[src/rtl/tinyalu_issuer.sv]
// rtl/tinyalu_issuer.sv - command FIFO and start-hold sequencer in front of the tinyalu datapath
// Optional: TINYALU_ISSUER_DONE_CHECK_EN makes err latch when alu_done is low at capture.
module tinyalu_issuer #(
  parameter int DEPTH = 4
) (
  input  logic        clk,
  input  logic        reset_n,
  input  logic        cmd_valid_i,
  output logic        cmd_ready_o,
  input  logic [2:0]  cmd_op_i,
  input  logic [7:0]  cmd_a_i,
  input  logic [7:0]  cmd_b_i,
  output logic        alu_start_o,
  output logic [2:0]  alu_op_o,
  output logic [7:0]  alu_a_o,
  output logic [7:0]  alu_b_o,
  input  logic        alu_done_i,
  input  logic [15:0] alu_result_i,
  output logic        rsp_valid_o,
  input  logic        rsp_ready_i,
  output logic [2:0]  rsp_op_o,
  output logic [15:0] rsp_result_o,
  output logic        busy_o,
  output logic        err_o
);

  localparam int AW = (DEPTH > 1) ? $clog2(DEPTH) : 1;
  localparam logic [AW:0] FULL_CNT = (AW+1)'(DEPTH);

  typedef enum logic [1:0] {
    IDLE = 2'd0,
    RUN  = 2'd1,
    CAPT = 2'd2,
    RESP = 2'd3
  } state_t;

  logic [18:0]   mem_q [DEPTH];
  logic [AW-1:0] wr_ptr_q, wr_ptr_d;
  logic [AW-1:0] rd_ptr_q, rd_ptr_d;
  logic [AW:0]   count_q, count_d;

  state_t        state_q;
  logic [1:0]    run_cnt_q;
  logic          alu_start_q;
  logic [2:0]    alu_op_q;
  logic [7:0]    alu_a_q, alu_b_q;
  logic          rsp_valid_q;
  logic [2:0]    rsp_op_q;
  logic [15:0]   rsp_result_q;

  logic          full, empty, push, pop;
  logic [18:0]   head;
  logic [2:0]    head_op;
  logic [7:0]    head_a, head_b;
  logic          head_is_alu;

  assign full        = (count_q == FULL_CNT);
  assign empty       = (count_q == '0);
  // Ready is gated by reset_n so nothing is offered while the block is held in reset.
  assign cmd_ready_o = reset_n && !full;
  assign push        = cmd_valid_i && cmd_ready_o;
  assign pop         = (state_q == IDLE) && !empty;

  assign head        = mem_q[rd_ptr_q];
  assign head_op     = head[18:16];
  assign head_a      = head[15:8];
  assign head_b      = head[7:0];
  assign head_is_alu = (head_op >= 3'd1) && (head_op <= 3'd4);

  always_ff @(posedge clk) begin
    if (push) begin
      mem_q[wr_ptr_q] <= {cmd_op_i, cmd_a_i, cmd_b_i};
    end
  end

  always_comb begin
    wr_ptr_d = wr_ptr_q;
    rd_ptr_d = rd_ptr_q;
    count_d  = count_q;
    if (push) begin
      wr_ptr_d = wr_ptr_q + 1'b1;
    end
    if (pop) begin
      rd_ptr_d = rd_ptr_q + 1'b1;
    end
    case ({push, pop})
      2'b10:   count_d = count_q + 1'b1;
      2'b01:   count_d = count_q - 1'b1;
      default: count_d = count_q;
    endcase
  end

  always_ff @(posedge clk) begin
    if (!reset_n) begin
      wr_ptr_q <= '0;
      rd_ptr_q <= '0;
      count_q  <= '0;
    end else begin
      wr_ptr_q <= wr_ptr_d;
      rd_ptr_q <= rd_ptr_d;
      count_q  <= count_d;
    end
  end

  // ALU pins only change on a pop so the result mux stays stable through capture.
  always_ff @(posedge clk) begin
    if (!reset_n) begin
      state_q      <= IDLE;
      run_cnt_q    <= 2'd0;
      alu_start_q  <= 1'b0;
      alu_op_q     <= 3'd0;
      alu_a_q      <= 8'd0;
      alu_b_q      <= 8'd0;
      rsp_valid_q  <= 1'b0;
      rsp_op_q     <= 3'd0;
      rsp_result_q <= 16'd0;
    end else begin
      case (state_q)
        IDLE: begin
          if (!empty) begin
            rsp_op_q <= head_op;
            if (head_is_alu) begin
              alu_op_q    <= head_op;
              alu_a_q     <= head_a;
              alu_b_q     <= head_b;
              alu_start_q <= 1'b1;
              run_cnt_q   <= (head_op == 3'd4) ? 2'd3 : 2'd1;
              state_q     <= RUN;
            end else begin
              rsp_result_q <= 16'd0;
              rsp_valid_q  <= 1'b1;
              state_q      <= RESP;
            end
          end
        end
        RUN: begin
          run_cnt_q <= run_cnt_q - 2'd1;
          if (run_cnt_q == 2'd1) begin
            alu_start_q <= 1'b0;
            state_q     <= CAPT;
          end
        end
        CAPT: begin
          // add/and/xor only produce a meaningful low byte.
          rsp_result_q <= (alu_op_q == 3'd4) ? alu_result_i : {8'h00, alu_result_i[7:0]};
          rsp_valid_q  <= 1'b1;
          state_q      <= RESP;
        end
        RESP: begin
          if (rsp_ready_i) begin
            rsp_valid_q <= 1'b0;
            state_q     <= IDLE;
          end
        end
        default: state_q <= IDLE;
      endcase
    end
  end

`ifdef TINYALU_ISSUER_DONE_CHECK_EN
  logic err_q;

  always_ff @(posedge clk) begin
    if (!reset_n) begin
      err_q <= 1'b0;
    end else if ((state_q == CAPT) && !alu_done_i) begin
      err_q <= 1'b1;
    end
  end

  assign err_o = err_q;
`else
  logic unused_alu_done;

  assign unused_alu_done = alu_done_i;
  assign err_o           = 1'b0;
`endif

  assign alu_start_o  = alu_start_q;
  assign alu_op_o     = alu_op_q;
  assign alu_a_o      = alu_a_q;
  assign alu_b_o      = alu_b_q;
  assign rsp_valid_o  = rsp_valid_q;
  assign rsp_op_o     = rsp_op_q;
  assign rsp_result_o = rsp_result_q;
  assign busy_o       = (state_q != IDLE) || !empty;

endmodule

[config.mk]
export PLATFORM = ihp-sg13g2
export DESIGN_NAME = tinyalu_issuer
export DESIGN_NICKNAME = d
export VERILOG_FILES = /design/src/rtl/tinyalu_issuer.sv
export SDC_FILE = /design/constraint.sdc
export NUM_CORES = 1
export LEC_CHECK = 0
export BUFFER_PORTS_ARGS = -buffer_cell sg13g2_buf_2
export CORE_ASPECT_RATIO = 1.1
export CORE_UTILIZATION = 40
export CTS_BUF_LIST = sg13g2_buf_8
export DETAILED_ROUTE_END_ITERATION = 10
export MAX_ROUTING_LAYER = Metal4
export SYNTH_ARGS = -nofsm -noshare
export SYNTH_HDL_FRONTEND = slang
export SYNTH_SLANG_ARGS = --single-unit
[constraint.sdc]
create_clock -name clk -period 2.03 [get_ports clk]
set_input_delay 0.1015 -clock clk [delete_from_list [all_inputs] [get_ports clk]]
set_output_delay 0.1015 -clock clk [all_outputs]
set_load 0.005 [all_outputs]
# Word-level counts from Yosys, hierarchy flattened
# Memories as Yosys holds them, arrays and structs flattened. A register that Yosys moved wholly into a read port is not among the register bits.
# Cells that the tools add are included.
[classes] addsub=5 n_lt_le_gt_ge=2 n_eq_ne=14 mux=26 n_bitwise=1 n_reduce_logical=21
[op_table] cell="16-bit two-way mux" count=3
[op_table] cell="16-bit case mux with 2 select lines" count=1
[op_table] cell="2-bit two-way mux" count=9
[op_table] cell="3-bit AND reduction" count=4
[op_table] cell="2-bit != test (second input constant)" count=5
[op_table] cell="3-bit == test (second input constant)" count=3
[op_table] cell="1-bit two-way mux" count=8
[op_table] cell="2-bit case mux with 4 select lines" count=1
[op_table] cell="4-bit AND reduction" count=2
[op_table] cell="2-bit nonzero test" count=4
[op_table] cell="2-bit by 1-bit == test with 1-bit output (second input constant)" count=3
[op_table] cell="2-bit == test (second input constant)" count=3
[op_table] cell="3-bit case mux with 2 select lines" count=1
[op_table] cell="2-bit by 1-bit adder with 2-bit output (second input constant)" count=2
[op_table] cell="1-bit logical AND" count=4
[op_table] cell="2-bit case mux with 2 select lines" count=1
[op_table] cell="3-bit by 1-bit adder with 3-bit output (second input constant)" count=1
[op_table] cell="3-bit by 1-bit >= comparator with 1-bit output (second input constant)" count=1
[op_table] cell="3-bit <= comparator (second input constant)" count=1
[op_table] cell="3-bit zero test" count=1
[op_table] cell="1-bit case mux with 3 select lines" count=1
[op_table] cell="3-bit nonzero test" count=1
[op_table] cell="3-bit by 1-bit subtractor with 3-bit output (second input constant)" count=1
[op_table] cell="1-bit zero test" count=2
[op_table] cell="other kinds (6)" count=6
[totals] regBits=51 mem_bits_rw=76 inputBits=40 out_inout_bits=43 word_cells=82 memories=1
[mem_list] memory="mem_q" depth=4 width=19 rd=1 rd_ports_with_merged_regs=1 write_ports=1 line="37" source="logic [18:0] mem_q [DEPTH];"

# Logic depth before layout (Yosys ltp)
# Gate-level depths: netlist (run 1).
[logic_depth] ltp_word=6 ltp_mapped=9 ltp_nobuf=5

# Worst setup path before layout (run 1)
# No wires, ideal clock.
[synth_timing] path_kind="flip-flop to flip-flop" startpoint="reg (tool-made name)" endpoint="reg rsp_result_q[10] (netlist: rsp_result_o[10])" setup_ps=119 arrival_time_ps=1223 t_required_ps=1911 setup_slack_ps=688 path_stages_with_launch=9 n_path_buf=3 period_less_slack_ps=1342 cell_sequence="dfrbpq_1 buf_16 mux4_1 buf_2 or3_1 a21oi_2 o21ai_1 buf_4 a21o_1"
[synth_lines] element="end signal, assigned" line="145" source="rsp_result_q <= (alu_op_q == 3'd4) ? alu_result_i : {8'h00, alu_result_i[7:0]};"
[synth_lines] element="end, declared" line="49" source="logic [15:0] rsp_result_q;"

==> impl_metrics.env, run 1 <==
export IMPL_drv_fanout=1
export IMPL_clk_path_buf_depth=3
export IMPL_max_cap_violations=0
export IMPL_slew_violations=0
export IMPL_clk_pin_slew_ns=0.02
export IMPL_ant_nets=0
export IMPL_ir_drop_v=0.00667
export IMPL_grt_max_degree=17
export IMPL_worstSetupPathType="reg -> reg"
export IMPL_fin_worst_skew_ns=0.00601
export IMPL_power_density_nw_per_um2=643
export IMPL_synth_top_area_share_pct=59.6
export IMPL_post_synth_and_or_nand_nor_area_fraction_pct=8.85
export IMPL_gp_congestion=0.609
export IMPL_num_rows=44
export IMPL_synth_mux_area_share_pct=20.0
export IMPL_dieHeight_um=206
export IMPL_dp_hpwl_um=13900
export IMPL_ff_latch_area_sq_um=6320
export IMPL_syn_area_per_cell_sq_um=23.4
export IMPL_grt_pass1_vias=4393
export IMPL_rsz0062_at_grt="false"
export IMPL_grt_pass1_wl_um=29700
export IMPL_worstMarginPinSlew_ns=0.417
export IMPL_cp_arrival_ns=1.81
export IMPL_critical_path_required_ns=2.20
export IMPL_whs_endpoint="mem_q[2][8]$_DFFE_PP_"
export IMPL_leakagePower_nw=850
export IMPL_hp_start="cmd_a_i[0]"
export IMPL_antenna_cells=0
export IMPL_antenna_found_initial=0
export IMPL_cts_sinks=129
export IMPL_r2r_end="alu_a_o[2]$_SDFFE_PN0P_"
export IMPL_routed_wl_um=19000
export IMPL_drtIter0Drc=148
export IMPL_synth_comb_area_leader="multiplexers"
export IMPL_rr_worst_depth=7
export IMPL_startpoint_type="flop"
export IMPL_synth_area_leader_cell="dfrbpq_1"
export IMPL_via_per_inst=5.53
export IMPL_fin_tns_setup_ns=0
export IMPL_drive_gt1_share_pct=18.9
export IMPL_synth_seq_area_share_pct=59.6
export IMPL_multiInputGateArea_sq_um=3860
export IMPL_num_vias=3987
export IMPL_min_path_cells=2
export IMPL_grt_use_total_pct=9.27
export IMPL_relSlewSlack_pct=83.4
export IMPL_yosysWarnings=1
export IMPL_violations="fanout limit"
export IMPL_grt_overflow_total=0
export IMPL_htreeDepth=5
export IMPL_num_io_pins=83
export IMPL_die_area_sq_um=39100
export IMPL_start_util_pct=41.2
export IMPL_clk_latency_ns=0.30
export IMPL_chipWidth_um=190
export IMPL_finalNonFillerCells=721
export IMPL_synthFlopType="dfrbpq_1"
export IMPL_synth_xor_area_share_pct=0.822
export IMPL_crit_path_max_fanout=8
export IMPL_placedCellCount=663
export IMPL_drc_errors=0
export IMPL_cts_root_buf="buf_8"
export IMPL_cts_tree="built"
export IMPL_dr_pass1_iters=4
export IMPL_final_nets=762
export IMPL_core_area_sq_um=25700
export IMPL_ff2ff_setup_slack_ns=0.39
export IMPL_end_kind="flop"
export IMPL_syn_inst=453
export IMPL_synth_compound_area_share_pct=6.76
export IMPL_taps=0
export IMPL_cts_setup_buffers=0
export IMPL_finalCriticalPeriod_ns=1.64
export IMPL_synth_cell_types=33
export IMPL_outcome="complete, but fails checks"
export IMPL_area_growth_pct=27.1
export IMPL_fmax_mhz=610
export IMPL_wl_per_cell_um=26.3
export IMPL_period_share_pct=80.8
export IMPL_io_buffers=80
export IMPL_ys_ff_latch=129
export IMPL_cts_buffers=49
export IMPL_setup_violations=0
export IMPL_hold_class="in -> reg"
export IMPL_netlist_area_sq_um=10600
export IMPL_fill_cells=1388
export IMPL_final_hold_viol_count=0
export IMPL_synth_area_leaders="dfrbpq_1 (60%), mux2_1 (13%), mux4_1 (6.8%), a21oi_1 (3.3%), nand2_1 (2.2%)"
==> per-layer routing <==
metal   up-vias  routed length [um]  GRT usage [%]
Metal1     2131                   -              -
Metal2     1836               10100           16.5
Metal3       20                8780           10.8
Metal5        -                   0              -
Metal4        0                  78              0
==> placed cells by master (no fill, tap or decap), types with 19 or more instances in the layout <==
| master | n |
|---|---|
| tiehi | 129 |
| nand2_1 | 32 |
| nand2b_1 | 21 |
| buf_1 | 34 |
| buf_2 | 82 |
| a21oi_1 | 39 |
| buf_8 | 49 |
| mux2_1 | 77 |
| dfrbpq_1 | 129 |
| mux4_1 | 19 |
==> logic make-up (layout without fill, tap and decap cells) <==
| logic type | Yosys count | in the layout |
|---|---|---|
| DFF | 129 | 129 |
| and+or+nand+nor | 105 | 105 |
| muxes | 96 | 96 |
| AOI/OAI and AO/OA | 72 | 72 |
| buffers and inverters | 43 | 183 |
| xor gates and xnor gates | 6 | 6 |
| other | 2 | 130 |
==> worst max path at each step <==
stage	startpoint	to	slack [ns]	cells after the start
3_3_place_gp	flop	alu_b_o[5]$_SDFFE_PN0P_	0.41	7
6_report	flop	alu_a_o[2]$_SDFFE_PN0P_	0.39	7
4_1_cts	flop	rsp_result_o[11]$_SDFFE_PN0P_	0.37	5
3_5_place_dp	flop	rsp_result_o[11]$_SDFFE_PN0P_	0.38	5
5_1_grt	flop	alu_a_o[0]$_SDFFE_PN0P_	0.26	7
2_1_floorplan	flop	rsp_result_o[10]$_SDFFE_PN0P_	0.69	8
==> where the power goes <==
| part | internal, W | switching, W |
|---|---|---|
| logic | 0.000911 | 0.000687 |
| clock network | 0.00176 | 0.000835 |
| registers | 0.00421 | 0.000247 |
| total | 0.00689 | 0.00177 |
==> what timing repair did <==
action,CTS,global route
hold buffers,3,5
hold endpoints to repair,3,11
gates resized for setup,0,0
==> metrics by stage <==
| step | area (sq um) | utilization, % | power (W) | setup slack, ns | hold WS [ns] |
|---|---|---|---|---|---|
| after floorplan | 11500 | - | 0.00565 | 0.688 | 0.231 |
| after detailed placement | 12200 | 47.4 | 0.00609 | 0.378 | 0.293 |
| after global routing | 13500 | 52.4 | 0.00903 | 0.257 | 0.000222 |
| after global placement | 12200 | 47.4 | 0.00604 | 0.413 | 0.282 |
| final | 13500 | 52.4 | 0.00866 | 0.390 | 0.0190 |
| after CTS | 13400 | 52.1 | 0.00871 | 0.372 | 0.00164 |
==> layout make-up <==
type                    count  share of cell area (%)
inverters                   8                   0.337
repair buffers            125                    8.43
multi-input cells         279                    28.7
flip-flops and latches    129                    46.9
clock inverters             1                  0.0404
tie cells                 130                    7.01
clock buffers              49                    8.58
==> sequential cells by signal, indices dropped and copies added (netlist names), 3 cells and up, named ones only <==
signal and flops:
mem_q 76, alu_a_o 8, rsp_result_o 16, rsp_op_o 3, alu_b_o 8, count_q 3, alu_op_o 3
==> worst max-delay path, stage by stage (launching register included) <==
cell and delay, ns:
dfrbpq_1 0.27, mux4_1 0.35, o21ai_1 0.19, and3_1 0.23
buf_4 0.15, buf_1 0.14, nand2b_1 0.10, a21oi_1 0.07
==> Yosys cell counts (6+ instances only) <==
| cell type | number |
|---|---|
| dfrbpq_1 | 129 |
| mux2_1 | 77 |
| a21oi_1 | 39 |
| nand2_1 | 32 |
| nand2b_1 | 21 |
| mux4_1 | 19 |
| buf_1 | 18 |
| nor2_1 | 13 |
| o21ai_1 | 13 |
| and2_1 | 11 |
| buf_2 | 10 |
| a21o_1 | 9 |
| nand3b_1 | 9 |
| a22oi_1 | 8 |
| inv_1 | 7 |
| nand3_1 | 7 |
| buf_4 | 6 |
Note: power is estimated with default switching activity, not from simulation.
==> run 2, diff against run 1 <==
ABC_AREA = 1   (was default)
clock period = 1.31 ns   (was 2.03 ns; I/O delays follow)
==> run 2 against run 1 <==
Effect of this change: the run ends with fanout limit, setup timing unresolved; wire length grew 5.1%; first-iteration DRC count is 14% higher; non-clock buffer count grew 65; worst setup slack got worse by 0.40 ns; largest cell class unchanged.
==> impl_metrics.env, run 2 <==
export IMPL_ff2ff_setup_slack_ns=-0.006
export IMPL_final_hold_viol_count=0
export IMPL_drive_gt1_share_pct=20.3
export IMPL_ir_drop_v=0.0110
export IMPL_max_cap_violations=0
export IMPL_ys_ff_latch=129
export IMPL_top_register="mem_q"
export IMPL_num_io_pins=83
export IMPL_dieHeight_um=207
export IMPL_start_util_pct=40.7
export IMPL_chipWidth_um=192
export IMPL_wl_metal2_um=10400
export IMPL_cp_arrival_ns=1.49
export IMPL_finalCriticalPeriod_ns=1.32
export IMPL_routed_wl_um=19900
export IMPL_r2r_end="alu_b_o[4]$_SDFFE_PN0P_"
export IMPL_violations="fanout limit, setup timing"
export IMPL_core_area_sq_um=26500
export IMPL_wl_metal3_um=9270
export IMPL_crit_path_end="alu_b_o[4]$_SDFFE_PN0P_"
export IMPL_post_synth_and_or_nand_nor_area_fraction_pct=13.9
export IMPL_final_nets=1003
export IMPL_ant_nets=0
export IMPL_rr_worst_depth=13
export IMPL_taps=0
export IMPL_synth_seq_area_share_pct=58.5
export IMPL_wl_metal4_um=286
export IMPL_clk_latency_ns=0.30
export IMPL_synthFlopType="dfrbpq_1"
export IMPL_grt_max_degree=17
export IMPL_synth_area_leader_cell="dfrbpq_1"
export IMPL_gp_congestion=0.561
export IMPL_dp_hpwl_um=14600
export IMPL_worstMarginPinSlew_ns=0.267
export IMPL_setup_violations=3
export IMPL_cts_buffers=49
export IMPL_postLayoutSetupSlackWorst_ns=-0.00568
export IMPL_grt_overflow_total=0
export IMPL_die_area_sq_um=39700
export IMPL_fin_hold_ws_ns=0.00357
export IMPL_fin_worst_skew_ns=0.00744
export IMPL_io_buffers=80
export IMPL_syn_area_per_cell_sq_um=17.0
export IMPL_htreeDepth=5
export IMPL_power_w=0.0149
export IMPL_cts_tree="built"
export IMPL_slew_violations=0
export IMPL_dr_pass1_iters=4
export IMPL_via_per_inst=5.15
export IMPL_outcome="complete, but fails checks"
export IMPL_fmax_mhz=760
export IMPL_power_density_nw_per_um2=1030
export IMPL_period_share_pct=100
export IMPL_end_kind="flop"
export IMPL_synth_comb_area_leader="compound AO/OA/AOI/OAI gates"
export IMPL_critical_path_required_ns=1.48
export IMPL_grt_pass1_wl_um=31100
export IMPL_cts_root_buf="buf_8"
export IMPL_startpoint_type="flop"
export IMPL_crit_path_max_fanout=6
export IMPL_synth_xor_area_share_pct=0.134
export IMPL_drv_fanout=1
export IMPL_num_rows=45
export IMPL_grt_use_total_pct=9.34
export IMPL_worstSetupPathType="reg -> reg"
export IMPL_drc_errors=0
export IMPL_final_cell_mix="tiehi (129), dfrbpq_1 (127), nand2_1 (113), o21ai_1 (113), buf_2 (101)"
export IMPL_clk_path_buf_depth=3
export IMPL_synth_cell_types=32
export IMPL_cts_sinks=129
export IMPL_leakagePower_nw=847
export IMPL_yosysWarnings=1
export IMPL_synth_area_leaders="dfrbpq_1 (59%), o21ai_1 (9.5%), nand2_1 (7.7%), a21oi_1 (6.9%), inv_1 (2.8%)"
export IMPL_ys_top_cells_by_count="dfrbpq_1 (129), nand2_1 (115), o21ai_1 (113), a21oi_1 (82), inv_1 (55)"
export IMPL_synth_compound_area_share_pct=17.0
export IMPL_rsz0062_at_grt="true"
export IMPL_final_common_cell="tiehi"
export IMPL_hold_class="in -> reg"
export IMPL_synth_most_common_cell="dfrbpq_1"
export IMPL_largest_register_ffs=76
export IMPL_synth_mux_area_share_pct=2.69
export IMPL_netlist_area_sq_um=10800
export IMPL_drtIter0Drc=168
export IMPL_area_growth_pct=34.4
export IMPL_num_vias=4955
export IMPL_synth_top_area_share_pct=58.5
export IMPL_antenna_found_initial=0
export IMPL_clk_pin_slew_ns=0.02
export IMPL_antenna_cells=0
export IMPL_grt_pass1_vias=5161
export IMPL_relSlewSlack_pct=89.3
export IMPL_syn_inst=635
export IMPL_highest_layer="Metal4"
export IMPL_wl_per_cell_um=20.7
-- run 2: cell types whose count changed in the layout (fill, tap and decap cells not counted), sizes merged, moves of 9 or more --
cell,before,now
o21ai,13,113
nand2,32,125
mux2,77,16
inv,9,60
a21oi,41,83
buf,166,207
dlygate4sd3,8,32
nand2b,21,1
mux4,19,0
nand3,7,26
and2,11,1
nand3b,9,0
-- run 2: logic make-up after synthesis --
family	Yosys count
multiplexers	16
XOR/XNOR	1
flip-flops	129
buffers and inverters	100
AND/OR/NAND/NOR	187
other	2
AO/OA/AOI/OAI	200
-- run 2: critical path, stage by stage (launching register included) --
cell and delay [ns]:
dfrbpq_2 0.20, buf_8 0.09, inv_8 0.03, nand2_2 0.03, nand3_1 0.08, nand2_2 0.08
nand3_1 0.15, buf_2 0.12, nand2_2 0.04, nand2_2 0.06, inv_4 0.07, buf_2 0.10
o21ai_1 0.07, a21oi_1 0.07
-- run 2: where the power goes --
| group | total (W) | switching, W | internal (W) |
|---|---|---|---|
| Sequential | 0.00746 | 0.000449 | 0.00701 |
| Clock | 0.00401 | 0.00128 | 0.00273 |
| Combinational | 0.00346 | 0.00182 | 0.00164 |
-- run 2: final cells by class --
class	count	area (sq um)
fillers	1457	12000
flip-flops and latches	129	6320
multi-input cells	404	3660
repair buffers	190	2080
clock buffers	49	1160
tie cells	130	943
inverters	59	347
clock inverters	1	5.44
-- run 2: metal layers --
layer   vias to the layer above  GRT usage [%]
Metal1                     2743              -
Metal2                     2158           15.8
Metal3                       54           11.5
Metal4                        0              0
Metal5                        -              -
-- run 2: worst min-delay path by stage --
| stage | cells after the start | end | start |
|---|---|---|---|
| after floorplan | 2 | mem_q[3][0]$_DFFE_PP_ | cmd_b_i[0] |
| after global placement | 3 | mem_q[3][8]$_DFFE_PP_ | cmd_a_i[0] |
| after detailed placement | 3 | mem_q[3][5]$_DFFE_PP_ | cmd_b_i[5] |
| after CTS | 3 | mem_q[3][16]$_DFFE_PP_ | cmd_op_i[0] |
| after global routing | 3 | mem_q[3][16]$_DFFE_PP_ | cmd_op_i[0] |
| final | 3 | mem_q[3][16]$_DFFE_PP_ | cmd_op_i[0] |
-- run 2: what timing repair did --
action / 4_1_cts / 5_1_grt
endpoints found under the setup margin: 3 / 57
hold buffers: 32 / 0
resized for setup: 1 / 22
hold endpoints to repair: 62 / 0
setup buffers: 0 / 7
pin swaps: 0 / 6
-- run 2: per-stage QoR --
step / TNS [ns] / instance area (sq um) / setup slack, ns / instances / util [%]
6_report: -0.00866 / 14500 / -0.00568 / 962 / 54.7
5_1_grt: -1.75 / 14500 / -0.0823 / 962 / 54.7
4_1_cts: -0.00264 / 14400 / -0.00264 / 955 / 54.1
3_5_place_dp: -0.00916 / 12700 / -0.00657 / 873 / 47.8
3_3_place_gp: 0 / 12700 / 0.00281 / 873 / 47.8
2_1_floorplan: 0 / 11700 / 0.115 / 763 / -
